$ cat src/rtl/db_sao_pkg.sv
// Shared definitions for the SAO cost scheduler: FSM states, SAO type codes
// and the derivation of the signed cost width from the distortion width.
package db_sao_pkg;

    // Scheduler states, 2-bit binary encoding.
    typedef enum logic [1:0] {
        ST_IDLE = 2'd0,
        ST_LOAD = 2'd1,
        ST_CMP  = 2'd2,
        ST_OUT  = 2'd3
    } sao_state_e;

    // SAO type codes reported on res_type_o.
    localparam logic [2:0] SAO_OFF = 3'd0;
    localparam logic [2:0] SAO_EO0 = 3'd1;
    localparam logic [2:0] SAO_EO1 = 3'd2;
    localparam logic [2:0] SAO_EO2 = 3'd3;
    localparam logic [2:0] SAO_EO3 = 3'd4;
    localparam logic [2:0] SAO_BO  = 3'd5;

    // Candidates per component: EO0..EO3 then BO.
    localparam int NUM_CAND = 5;

    // Signed cost width: distortion plus three bits of headroom.
    function automatic int cost_width(input int dis_width);
        return dis_width + 3;
    endfunction

endpackage

$ cat src/rtl/db_sao_compare_cost.sv
// Combinational 5-input signed minimum; on equal costs the lowest index wins.
module db_sao_compare_cost #(
    parameter int CW = 28
) (
    input  logic signed [CW-1:0] cost0,
    input  logic signed [CW-1:0] cost1,
    input  logic signed [CW-1:0] cost2,
    input  logic signed [CW-1:0] cost3,
    input  logic signed [CW-1:0] cost4,
    output logic        [2:0]    min_idx,
    output logic signed [CW-1:0] min_cost
);

    // Linear scan with strict less-than so an equal later cost never displaces an earlier one.
    always_comb begin
        min_idx  = 3'd0;
        min_cost = cost0;
        if (cost1 < min_cost) begin
            min_idx  = 3'd1;
            min_cost = cost1;
        end
        if (cost2 < min_cost) begin
            min_idx  = 3'd2;
            min_cost = cost2;
        end
        if (cost3 < min_cost) begin
            min_idx  = 3'd3;
            min_cost = cost3;
        end
        if (cost4 < min_cost) begin
            min_idx  = 3'd4;
            min_cost = cost4;
        end
    end

endmodule

$ cat src/rtl/db_sao_cost_sched.sv
// SAO cost scheduler: per CTB, loads five candidate costs for each of Y, U, V,
// picks the cheapest (off when no candidate is negative), emits one result per
// component and accumulates the CTB total.
//
// Handshakes: a cost moves when cost_valid_i && cost_ready_o at a rising edge;
// a result moves when res_valid_o && res_ready_i at a rising edge. The producer
// side never needs to wait on ready before raising valid, and result outputs
// hold steady while res_valid_o is high and res_ready_i is low.
module db_sao_cost_sched
    import db_sao_pkg::*;
#(
    parameter int  DIS_WIDTH = 25,
    parameter int  CMP_NUM   = 3,
    localparam int CW        = cost_width(DIS_WIDTH)
) (
    input  logic                 clk,
    input  logic                 rst,
    input  logic                 start_i,
    input  logic signed [CW-1:0] cost_i,
    input  logic                 cost_valid_i,
    output logic                 cost_ready_o,
    output logic        [2:0]    res_type_o,
    output logic signed [CW-1:0] res_cost_o,
    output logic        [1:0]    res_cmp_o,
    output logic                 res_valid_o,
    input  logic                 res_ready_i,
    output logic signed [CW+1:0] ctb_cost_o,
    output logic                 busy_o,
    output logic                 done_o
);

    localparam logic [2:0] LAST_CAND = 3'(NUM_CAND - 1);
    localparam logic [1:0] LAST_CMP  = 2'(CMP_NUM - 1);

    sao_state_e           state;
    logic        [2:0]    cand_cnt;
    logic signed [CW-1:0] slot [NUM_CAND];
    logic        [2:0]    min_idx;
    logic signed [CW-1:0] min_cost;

    db_sao_compare_cost #(
        .CW (CW)
    ) u_cmp (
        .cost0    (slot[0]),
        .cost1    (slot[1]),
        .cost2    (slot[2]),
        .cost3    (slot[3]),
        .cost4    (slot[4]),
        .min_idx  (min_idx),
        .min_cost (min_cost)
    );

    // Handshake readiness and activity are straight decodes of the state register.
    assign cost_ready_o = (state == ST_LOAD);
    assign res_valid_o  = (state == ST_OUT);
    assign busy_o       = (state != ST_IDLE) || done_o;

    // Scheduler FSM: load five costs, register the minimum, present the result, repeat per component.
    always_ff @(posedge clk) begin
        if (rst) begin
            state      <= ST_IDLE;
            cand_cnt   <= 3'd0;
            res_cmp_o  <= 2'd0;
            res_type_o <= SAO_OFF;
            res_cost_o <= '0;
            ctb_cost_o <= '0;
            done_o     <= 1'b0;
            for (int i = 0; i < NUM_CAND; i++) begin
                slot[i] <= '0;
            end
        end else begin
            done_o <= 1'b0;
            case (state)
                ST_IDLE: begin
                    if (start_i) begin
                        res_cmp_o  <= 2'd0;
                        cand_cnt   <= 3'd0;
                        ctb_cost_o <= '0;
                        state      <= ST_LOAD;
                    end
                end
                ST_LOAD: begin
                    if (cost_valid_i) begin
                        slot[cand_cnt] <= cost_i;
                        if (cand_cnt == LAST_CAND) begin
                            state <= ST_CMP;
                        end else begin
                            cand_cnt <= cand_cnt + 3'd1;
                        end
                    end
                end
                ST_CMP: begin
                    // Only a strictly negative cost beats leaving SAO off.
                    if (min_cost < 0) begin
                        res_type_o <= min_idx + 3'd1;
                        res_cost_o <= min_cost;
                    end else begin
                        res_type_o <= SAO_OFF;
                        res_cost_o <= '0;
                    end
                    state <= ST_OUT;
                end
                ST_OUT: begin
                    if (res_ready_i) begin
                        // Two guard bits make the three-component sum wrap-free.
                        ctb_cost_o <= ctb_cost_o + {{2{res_cost_o[CW-1]}}, res_cost_o};
                        if (res_cmp_o == LAST_CMP) begin
                            done_o <= 1'b1;
                            state  <= ST_IDLE;
                        end else begin
                            res_cmp_o <= res_cmp_o + 2'd1;
                            cand_cnt  <= 3'd0;
                            state     <= ST_LOAD;
                        end
                    end
                end
            endcase
        end
    end

endmodule

$ cat config.mk
export PLATFORM = asap7
export DESIGN_NAME = db_sao_cost_sched
export DESIGN_NICKNAME = d
export VERILOG_FILES = /design/src/rtl/db_sao_pkg.sv /design/src/rtl/db_sao_compare_cost.sv /design/src/rtl/db_sao_cost_sched.sv
export SDC_FILE = /design/constraint.sdc
export NUM_CORES = 1
export LEC_CHECK = 0
export BUFFER_PORTS_ARGS = -buffer_cell BUFx4_ASAP7_75t_R
export CORE_ASPECT_RATIO = 1.75
export CORE_MARGIN = 1
export CORE_UTILIZATION = 33
export CORNER = BC
export DETAILED_ROUTE_END_ITERATION = 12
export GPL_TIMING_DRIVEN = 0
export PLACE_DENSITY_LB_ADDON = 0.08
export SLEW_MARGIN = 20
export SYNTH_ARGS = -nofsm -noshare
export SYNTH_HDL_FRONTEND = slang
export SYNTH_HIERARCHICAL = 1
export SYNTH_MINIMUM_KEEP_SIZE = 0
export SYNTH_SLANG_ARGS = --single-unit
$ cat constraint.sdc
# times in ps, capacitances in fF
create_clock -name clk -period 1015 [get_ports clk]
set_input_delay 203 -clock clk [delete_from_list [all_inputs] [get_ports clk]]
set_output_delay 203 -clock clk [all_outputs]
set_load 2 [all_outputs]
; After elaboration in Yosys (flattened, before gate mapping)
; Memory sizes are Yosys's and may differ from the RTL's.
; Cells that the tools add are included.
[word_totals]
reg_bits = 69
latch_bits = 0
mem_bits_rw = 140
romBits = 0
in_bits = 33
output_inout_bits = 67
word_cells = 80
mem_count = 1
[classes]
n_addsub = 4
multipliers = 0
div_mod_pow = 0
magnitude_cmp = 5
n_eq_ne = 11
n_shift = 0
n_mux = 39
bitwise = 2
reduce_logical = 11
[mem_list]
columns = name, depth, width, rd, rd_ports_with_merged_regs, write_ports, line
row1 = slot, 5, 28, 5, 0, 5, db_sao_cost_sched.sv:37  ; logic signed [CW-1:0] slot [NUM_CAND];
[op_table]
columns = op, n
row1 = $mux W28, 6
row2 = $lt A28 B28 Y1, 4
row3 = $mux W30, 2
row4 = $pmux W30 S2, 1
row5 = $add A30 B30 Y30, 1
row6 = $lt A28 B1 Y1 const B, 1
row7 = $reduce_or A28 Y1, 1
row8 = $mux W3, 8
row9 = $mux W2, 9
row10 = $mux W1, 10
row11 = $pmux W3 S3, 1
row12 = $ne A2 B2 Y1 const B, 4
row13 = $pmux W2 S4, 1
row14 = $reduce_and A4 Y1, 2
row15 = $add A3 B1 Y3 const B, 2
row16 = $eq A2 B2 Y1 const B, 3
row17 = $reduce_and A6 Y1, 1
row18 = $ne A2 B1 Y1 const B, 2
row19 = $pmux W2 S2, 1
row20 = $reduce_bool A2 Y1, 2
row21 = $eq A3 B3 Y1 const B, 1
row22 = $reduce_and A3 Y1, 1
row23 = $reduce_bool A3 Y1, 1
row24 = $reduce_or A3 Y1, 1
row25 = 5 further kinds, 6

; Depth between registers and ports, before layout
; Gate-level depths: netlist of run 1.
; An unclocked memory read counts as a cell.
[logic_depth]
ltp_word = 11
ltp_mapped = 41
mapped_depth_nobuf = 33

; Cells and area by module
; The synthesis of run 1 kept the hierarchy.
[modules_own_cells]
columns = mod, instances, cells_each, area_each_um2
row1 = db_sao_cost_sched, 1, 1412, 166.985
row2 = db_sao_compare_cost, 1, 782, 82.290

; Least setup slack after synthesis of run 1
; No wires, ideal clock.
[synth_path]
kind = register to register
start = memory slot[1][26]
end = register res_type_o[2]
setup_time_ps = 15.0
arrival_ps = 847.8
required_ps = 1000.0
path_slack_ps = 152.1
stages_incl_launch_ff = 41
path_buffers = 7
path_cell_list = DFFHQNx1 > INVx1 > XNOR2x2 > AND4x1 > AND4x1 > AND5x2 > OAI21x1 > AO32x1 > BUFx6f > BUFx6f > NAND2x1 > OA21x2 > XOR2x2 > AND4x2 > AND3x4 > AND3x1 > AO211x2 > BUFx6f > [... 5 more ...] > AND5x2 > AOI221x1 > MAJx2 > BUFx6f > OR3x2 > AO33x2 > AOI211x1 > AND4x1 > NAND2x1 > AO21x1 > AND4x1 > BUFx6f > BUFx6f > AOI21x1 > AND2x2 > XNOR2x2 > OAI22x1 > AND2x2
[synth_rtl]
columns = element, line
row1 = start: declaration, db_sao_cost_sched.sv:37
row2 = end signal: assignment, db_sao_cost_sched.sv:95  ; res_type_o <= min_idx + 3'd1;
row3 = end: declaration, db_sao_cost_sched.sv:22  ; output logic [2:0] res_type_o,

==> impl_metrics.env, run 1 <==
export IMPL_outcome="finished clean"
export IMPL_finalCriticalPeriod_ps=988
export IMPL_async_flop_share_pct=0
export IMPL_ant_nets=0
export IMPL_yosys_warnings=33
export IMPL_core_um2=750
export IMPL_seq_area_frac_synth_pct=24.4
export IMPL_io_pins=100
export IMPL_ff2ff_path_depth=40
export IMPL_grt_overflow=0
export IMPL_slew_headroom_pct=78.1
export IMPL_firstDrtPassIters=6
export IMPL_path_depth=40
export IMPL_ys_flop_type="DFFHQNx1"
export IMPL_powerDensity_mw_per_mm2=4550
export IMPL_worst_pin_slew_ps=70.0
export IMPL_drt_iter0_drc=382
export IMPL_min_period_over_period_pct=97.3
export IMPL_fmax_mhz=1010
export IMPL_place_hpwl_um=5980
export IMPL_drt_total_wl_um=7070
export IMPL_dpl_cell_count=2560
export IMPL_setup_tns_final_ps=0
export IMPL_hold_violations=0
export IMPL_syn2layout_area_growth_pct=9.45
export IMPL_start_util_pct=33.2
export IMPL_vias=18900
export IMPL_via_per_inst=7.31
export IMPL_grt_usage_pct=9.59
export IMPL_rsz0062_at_grt="false"
export IMPL_synth_top_cell_area_share_pct=24.4
export IMPL_synth_top_area_cell="DFFHQNx1"
export IMPL_cts_tree="built"
export IMPL_max_cap_viol_count=0
export IMPL_top_layer="M5"
export IMPL_endpoint_kind="flop"
export IMPL_max_stage_delay_ps=39
export IMPL_reg2reg_to="res_type_o[2]$_SDFFE_PP0P_"
export IMPL_synth_seq_cells=209
export IMPL_dieWidth_um=22.8
export IMPL_post_cts_setup_buffer_count=0
export IMPL_nNetsFinal=2342
export IMPL_power_total_w=0.00124
export IMPL_arrival_ps=1044
export IMPL_cpMostUsedCell="BUFx6f"
export IMPL_route_detailed_drc=0
export IMPL_setup_violations=0
export IMPL_die_area_um2=874
export IMPL_grt_pass1_vias=17600
export IMPL_required_ps=1071
export IMPL_insertedDiodeCount=0
export IMPL_clk_latency_ps=68
export IMPL_grt_max_degree=24
export IMPL_path_clk_slew_ps=15
export IMPL_wl_m4_um=292
export IMPL_synthTopCellsByCount="371 x INVx1, 209 x DFFHQNx1, 187 x OA21x2"
export IMPL_finalMaxSlewViolations=0
export IMPL_cts_htree_levels=1
export IMPL_synth_area_um2=249
export IMPL_yosysMostFrequentCell="INVx1"
export IMPL_cts_buffer_depth=3
export IMPL_path_delay_family="simple AND/OR/NAND/NOR gates"
export IMPL_synth_cell_type_count=60
export IMPL_instances_no_fill=2583
export IMPL_finalClockSkew_ps=7.88
export IMPL_grt_pass1_wl_um=10200
export IMPL_leakage_nw=206
export IMPL_regArea_um2=60.9
export IMPL_cts_buffers=14
export IMPL_die_h_um=38.4
export IMPL_cts_root_buf="BUFx8"
export IMPL_fillers=3768
export IMPL_m2_length_um=2290
export IMPL_worstSetupStartpoint="slot[1][26]$_SDFFCE_PN0P_"
export IMPL_port_buffers=98
export IMPL_place_gp_congestion=0.585
export IMPL_holdBufCountCts=0
export IMPL_avgSynthCellArea_um2=0.114
export IMPL_yosys_top_cells_area="DFFHQNx1 24%, OA21x2 7.7%, INVx1 6.5%, OAI21x1 6.0%, AO21x1 5.2%"
export IMPL_worst_setup_path_start_kind="flop"
export IMPL_m3_length_um=4290
export IMPL_worstSetupPathType="flop to flop"
export IMPL_rr_startpoint="slot[1][26]$_SDFFCE_PN0P_"
export IMPL_wl_per_cell_um=2.74
export IMPL_critPathBufInv=8
export IMPL_cp_max_fo=10
export IMPL_multiInputGateArea_um2=160
export IMPL_hp_class="flop to flop"
export IMPL_crit_path_top_delay_cell="DFFHQNx1"
export IMPL_worst_hold_slack_ps=46.2
export IMPL_ff2ff_setup_slack_ps=27
export IMPL_drive_above_1_share_pct=37.0
export IMPL_crit_path_end="res_type_o[2]$_SDFFE_PP0P_"
export IMPL_synth_fp_nets=2228
export IMPL_vdd_drop_max_mv=2.26
export IMPL_synthCells=2194
export IMPL_rows=134
export IMPL_cts_sinks=209
==> per-layer routing <==
metal	vias up	global-route usage (%)
M6	0	0
M7	-	0
M2	10500	17.0
M5	0	2.07
M3	632	25.0
M4	75	1.02
M1	7644	-
==> area by class of cell <==
class                      instances  area share, %
multi-input combinational       1475           58.6
buffer                           132           4.34
tap                              268           2.86
timing repair buffer              98           3.67
inverter                         378           6.10
clock buffer                      20           1.90
sequential                       209           22.3
clock inverter                     3          0.182
==> tightest hold or removal path: stages, from the launching register on <==
cell      delay [ps]
DFFHQNx1          40
OAI21x1            7
OA21x2            12
==> cells in the final DEF, fill, tap and decap left out, types with 6 or more instances in the layout <==
| cell | count |
|---|---|
| XNOR2x2 | 62 |
| AND2x2 | 83 |
| BUFx6f | 12 |
| XOR2x2 | 36 |
| INVx2 | 6 |
| OA21x2 | 187 |
| OR4x1 | 22 |
| OR3x2 | 11 |
| OR3x1 | 111 |
| NOR2x1 | 81 |
| AO22x1 | 15 |
| AO32x1 | 14 |
| AND4x2 | 7 |
| OA211x2 | 28 |
| OA22x2 | 8 |
| DFFHQNx1 | 209 |
| NAND2x1 | 144 |
| MAJx2 | 49 |
| OAI21x1 | 128 |
| OA31x2 | 7 |
| AOI22x1 | 9 |
| BUFx16f | 12 |
| INVx1 | 371 |
| BUFx3 | 23 |
| AND4x1 | 27 |
| BUFx4f | 12 |
| BUFx4 | 98 |
| OR2x2 | 58 |
| BUFx2 | 86 |
| AO221x1 | 20 |
| OA222x2 | 28 |
| AND3x1 | 86 |
| AOI21x1 | 29 |
| NAND3x1 | 17 |
| AO21x1 | 149 |
==> worst min-delay path by stage <==
stage	startpoint	to	slack, ps	depth (start not counted)
final	slot[3][7]$_SDFFCE_PN0P_	slot[3][7]$_SDFFCE_PN0P_	46	2
after global routing	slot[2][7]$_SDFFCE_PN0P_	slot[2][7]$_SDFFCE_PN0P_	48	2
after CTS	slot[2][25]$_SDFFCE_PN0P_	slot[2][25]$_SDFFCE_PN0P_	47	2
after detailed placement	slot[2][25]$_SDFFCE_PN0P_	slot[2][25]$_SDFFCE_PN0P_	46	2
after global placement	slot[2][7]$_SDFFCE_PN0P_	slot[2][7]$_SDFFCE_PN0P_	46	2
after floorplan	slot[2][0]$_SDFFCE_PN0P_	slot[2][0]$_SDFFCE_PN0P_	45	2
==> stage by stage <==
step,util [%],instance area (um2),setup WS (ps)
2_1_floorplan,-,249,152
3_3_place_gp,35.6,267,14.4
3_5_place_dp,35.6,267,9.40
4_1_cts,36.4,273,9.27
5_1_grt,36.4,273,1.18
6_report,36.4,273,26.9
==> what timing repair did <==
item	in CTS	in global routing
setup endpoints to repair	0	2
resized for setup	0	4
hold endpoints to repair	0	0
==> report_power, final <==
| group | total [W] | internal (W) | switching, W |
|---|---|---|---|
| Clock | 0.000269 | 0.000143 | 0.000125 |
| Combinational | 0.000653 | 0.000313 | 0.000340 |
| Sequential | 0.000321 | 0.000318 | 0.00000288 |
| Total | 0.00124 | 0.000775 | 0.000468 |
==> state kept, by name (all words and copies together), names as in the netlist <==
signal      count
slot          140
ctb_cost_o     30
res_cost_o     28
cand_cnt        3
res_type_o      3
res_cmp_o       2
state           2
done_o          1
==> kinds of logic (layout without fill, tap and decap cells) <==
group,Yosys count,in the layout,share of synthesized area [%]
compound gates,654,654,29.9
simple gates,669,669,25.0
buf+inv,510,631,11.4
fa+ha+maj,52,52,2.77
flops,209,209,24.4
xor+xnor,100,100,6.45
(Power assumes the default switching activity.)
==> inputs of run 2 (changes only) <==
- RECOVER_POWER: unset -> 50
- SETUP_SLACK_MARGIN: unset -> 15.0
==> run 2 against run 1 <==
Net effect:
- sequential share of layout area is essentially flat
- power up 0.21%
- cell area is 0.12% higher
- combinational power about the same
- wire length rose by 0.20%
- clock-buffer cell count unchanged
- sequential power is essentially flat
- clock power hardly changed
- critical endpoint unchanged
- largest cell class unchanged
==> impl_metrics.env, run 2 (same netlist as run 1, synthesis figures left out) <==
export IMPL_outcome="finished clean"
export IMPL_dieWidth_um=22.8
export IMPL_firstDrtPassIters=4
export IMPL_syn2layout_area_growth_pct=9.59
export IMPL_start_util_pct=33.2
export IMPL_seqPwrFrac_pct=25.8
export IMPL_ff2ff_path_depth=40
export IMPL_leakage_nw=206
export IMPL_die_area_um2=874
export IMPL_cp_max_fo=10
export IMPL_worst_setup_path_start_kind="flop"
export IMPL_min_period_over_period_pct=96.3
export IMPL_p_int_w=0.000777
export IMPL_max_cap_viol_count=0
export IMPL_swShare_pct=37.6
export IMPL_arrival_ps=1034
export IMPL_hp_class="flop to flop"
export IMPL_route_detailed_drc=0
export IMPL_insertedDiodeCount=0
export IMPL_reg2reg_to="res_type_o[2]$_SDFFE_PP0P_"
export IMPL_wl_m4_um=287
export IMPL_ant_nets=0
export IMPL_setup_violations=0
export IMPL_required_ps=1071
export IMPL_crit_path_end="res_type_o[2]$_SDFFE_PP0P_"
export IMPL_most_common_layout_cells="368 x INVx1, 209 x DFFHQNx1, 187 x OA21x2, 149 x AO21x1, 144 x NAND2x1"
export IMPL_design_area_um2=273
export IMPL_pwr_share_comb_pct=52.6
export IMPL_fin_ws_ps=37.1
export IMPL_finalMaxSlewViolations=0
export IMPL_ff2ff_setup_slack_ps=37
export IMPL_crit_path_top_delay_cell="DFFHQNx1"
export IMPL_cts_sinks=209
export IMPL_place_hpwl_um=5980
export IMPL_fmax_mhz=1020
export IMPL_drt_iter0_drc=383
export IMPL_vias=18800
export IMPL_endpoint_kind="flop"
export IMPL_max_stage_delay_ps=41
export IMPL_drt_total_wl_um=7090
export IMPL_powerDensity_mw_per_mm2=4560
export IMPL_rsz0062_at_grt="false"
export IMPL_top_regs="slot x140, ctb_cost_o x30, res_cost_o x28"
export IMPL_io_pins=100
export IMPL_core_um2=750
export IMPL_clk_latency_ps=67
export IMPL_cts_tree="built"
export IMPL_grt_pass1_vias=17600
export IMPL_clockPowerShare_pct=21.6
export IMPL_port_buffers=98
export IMPL_largest_register_ffs=140
export IMPL_drive_above_1_share_pct=37.4
export IMPL_grt_overflow=0
export IMPL_finalClockSkew_ps=7.19
export IMPL_cpMostUsedCell="BUFx6f"
export IMPL_cts_htree_levels=1
export IMPL_worst_pin_slew_ps=68.1
export IMPL_placed_area_um2=267
export IMPL_die_h_um=38.4
export IMPL_grt_pass1_wl_um=10200
export IMPL_via_per_inst=7.27
export IMPL_wl_per_cell_um=2.74
export IMPL_holdBufCountCts=0
export IMPL_dp_slack_ps=9.40
export IMPL_final_common_cell="INVx1"
export IMPL_vdd_drop_max_mv=2.26
export IMPL_grt_max_degree=24
export IMPL_m2_length_um=2300
export IMPL_place_gp_congestion=0.585
export IMPL_nNetsFinal=2348
export IMPL_cts_root_buf="BUFx8"
export IMPL_path_clk_slew_ps=15
export IMPL_slew_headroom_pct=78.7
export IMPL_setup_tns_final_ps=0
export IMPL_hold_violations=0
export IMPL_p_sw_w=0.000468
export IMPL_worstSetupStartpoint="slot[1][26]$_SDFFCE_PN0P_"
export IMPL_m3_length_um=4300
export IMPL_finalCriticalPeriod_ps=978
export IMPL_rr_startpoint="slot[1][26]$_SDFFCE_PN0P_"
export IMPL_rows=134
export IMPL_cts_buffers=14
export IMPL_grt_usage_pct=9.59
export IMPL_worstSetupPathType="flop to flop"
export IMPL_top_register="slot"
export IMPL_cts_buffer_depth=3
run 2: cell types whose count changed in the layout (fill, tap and decap cells not counted):
| cell | delta |
|---|---|
| BUFx2 | +13 |
| BUFx3 | -6 |
| INVx1 | -3 |
| INVx2 | +3 |
| AND4x1 | -1 |
| AND4x2 | +1 |
| BUFx6f | -1 |
run 2: layout make-up:
type	count	area, um2
plain buffers	132	11.6
well taps	268	7.81
multi-input cells	1475	160
fillers	3768	477
repair buffers	104	10.5
clock buffers	20	5.19
clock inverters	3	0.496
flip-flops and latches	209	60.9
inverters	378	16.7
run 2: routing by layer:
layer,vias up,share of wire (%),track usage (%)
M1,7656,-,-
M2,10500,32,17.0
M3,599,61,25.0
M4,81,4.0,1.02
M6,0,0,0
M7,-,0,0
M5,0,2.8,2.07
run 2: per-stage QoR:
| stage | hold WS (ps) | std cells | util [%] | power [W] |
|---|---|---|---|---|
| final | 46.2 | 2589 | 36.4 | 0.00125 |
| after global routing | 47.5 | 2589 | 36.4 | 0.00129 |
| after CTS | 46.5 | 2583 | 36.4 | 0.00125 |
| after detailed placement | 46.2 | 2560 | 35.6 | 0.000989 |
| after global placement | 46.0 | 2560 | 35.6 | 0.000986 |
| after floorplan | 45.3 | 2194 | - | 0.000889 |
run 2: power groups by stage:
stage	Combinational [W]	Sequential (W)	Clock (W)
detailed placement	0.000658	0.000331	0
finish	0.000655	0.000321	0.000269
global placement	0.000655	0.000331	0
global route	0.000682	0.000320	0.000283
floorplan	0.000558	0.000331	0
CTS	0.000659	0.000321	0.000274
run 2: worst min path at each step:
stage                                 to  cells after the start                 startpoint  slack [ps]
4_1_cts        slot[2][25]$_SDFFCE_PN0P_                      2  slot[2][25]$_SDFFCE_PN0P_          47
2_1_floorplan   slot[2][0]$_SDFFCE_PN0P_                      2   slot[2][0]$_SDFFCE_PN0P_          45
3_5_place_dp   slot[2][25]$_SDFFCE_PN0P_                      2  slot[2][25]$_SDFFCE_PN0P_          46
5_1_grt         slot[2][7]$_SDFFCE_PN0P_                      2   slot[2][7]$_SDFFCE_PN0P_          48
6_report        slot[3][7]$_SDFFCE_PN0P_                      2   slot[3][7]$_SDFFCE_PN0P_          46
3_3_place_gp    slot[2][7]$_SDFFCE_PN0P_                      2   slot[2][7]$_SDFFCE_PN0P_          46
run 2: critical path, delay by kind of cell (launching register included):
family | cells | cell delay [ps]
AND/OR/NAND/NOR | 17 | 420
adder cells (fa/ha/maj) | 1 | 38
flip-flops | 1 | 41
AO/OA/AOI/OAI | 11 | 203
buffers and inverters | 8 | 143
XOR/XNOR | 3 | 73
run 2: timing repair:
| item | in CTS | in global routing |
|---|---|---|
| pin swaps | 0 | 8 |
| gates resized for setup | 1 | 8 |
| setup endpoints to repair | 1 | 8 |
| setup buffers | 0 | 6 |
| cloned | 0 | 0 |
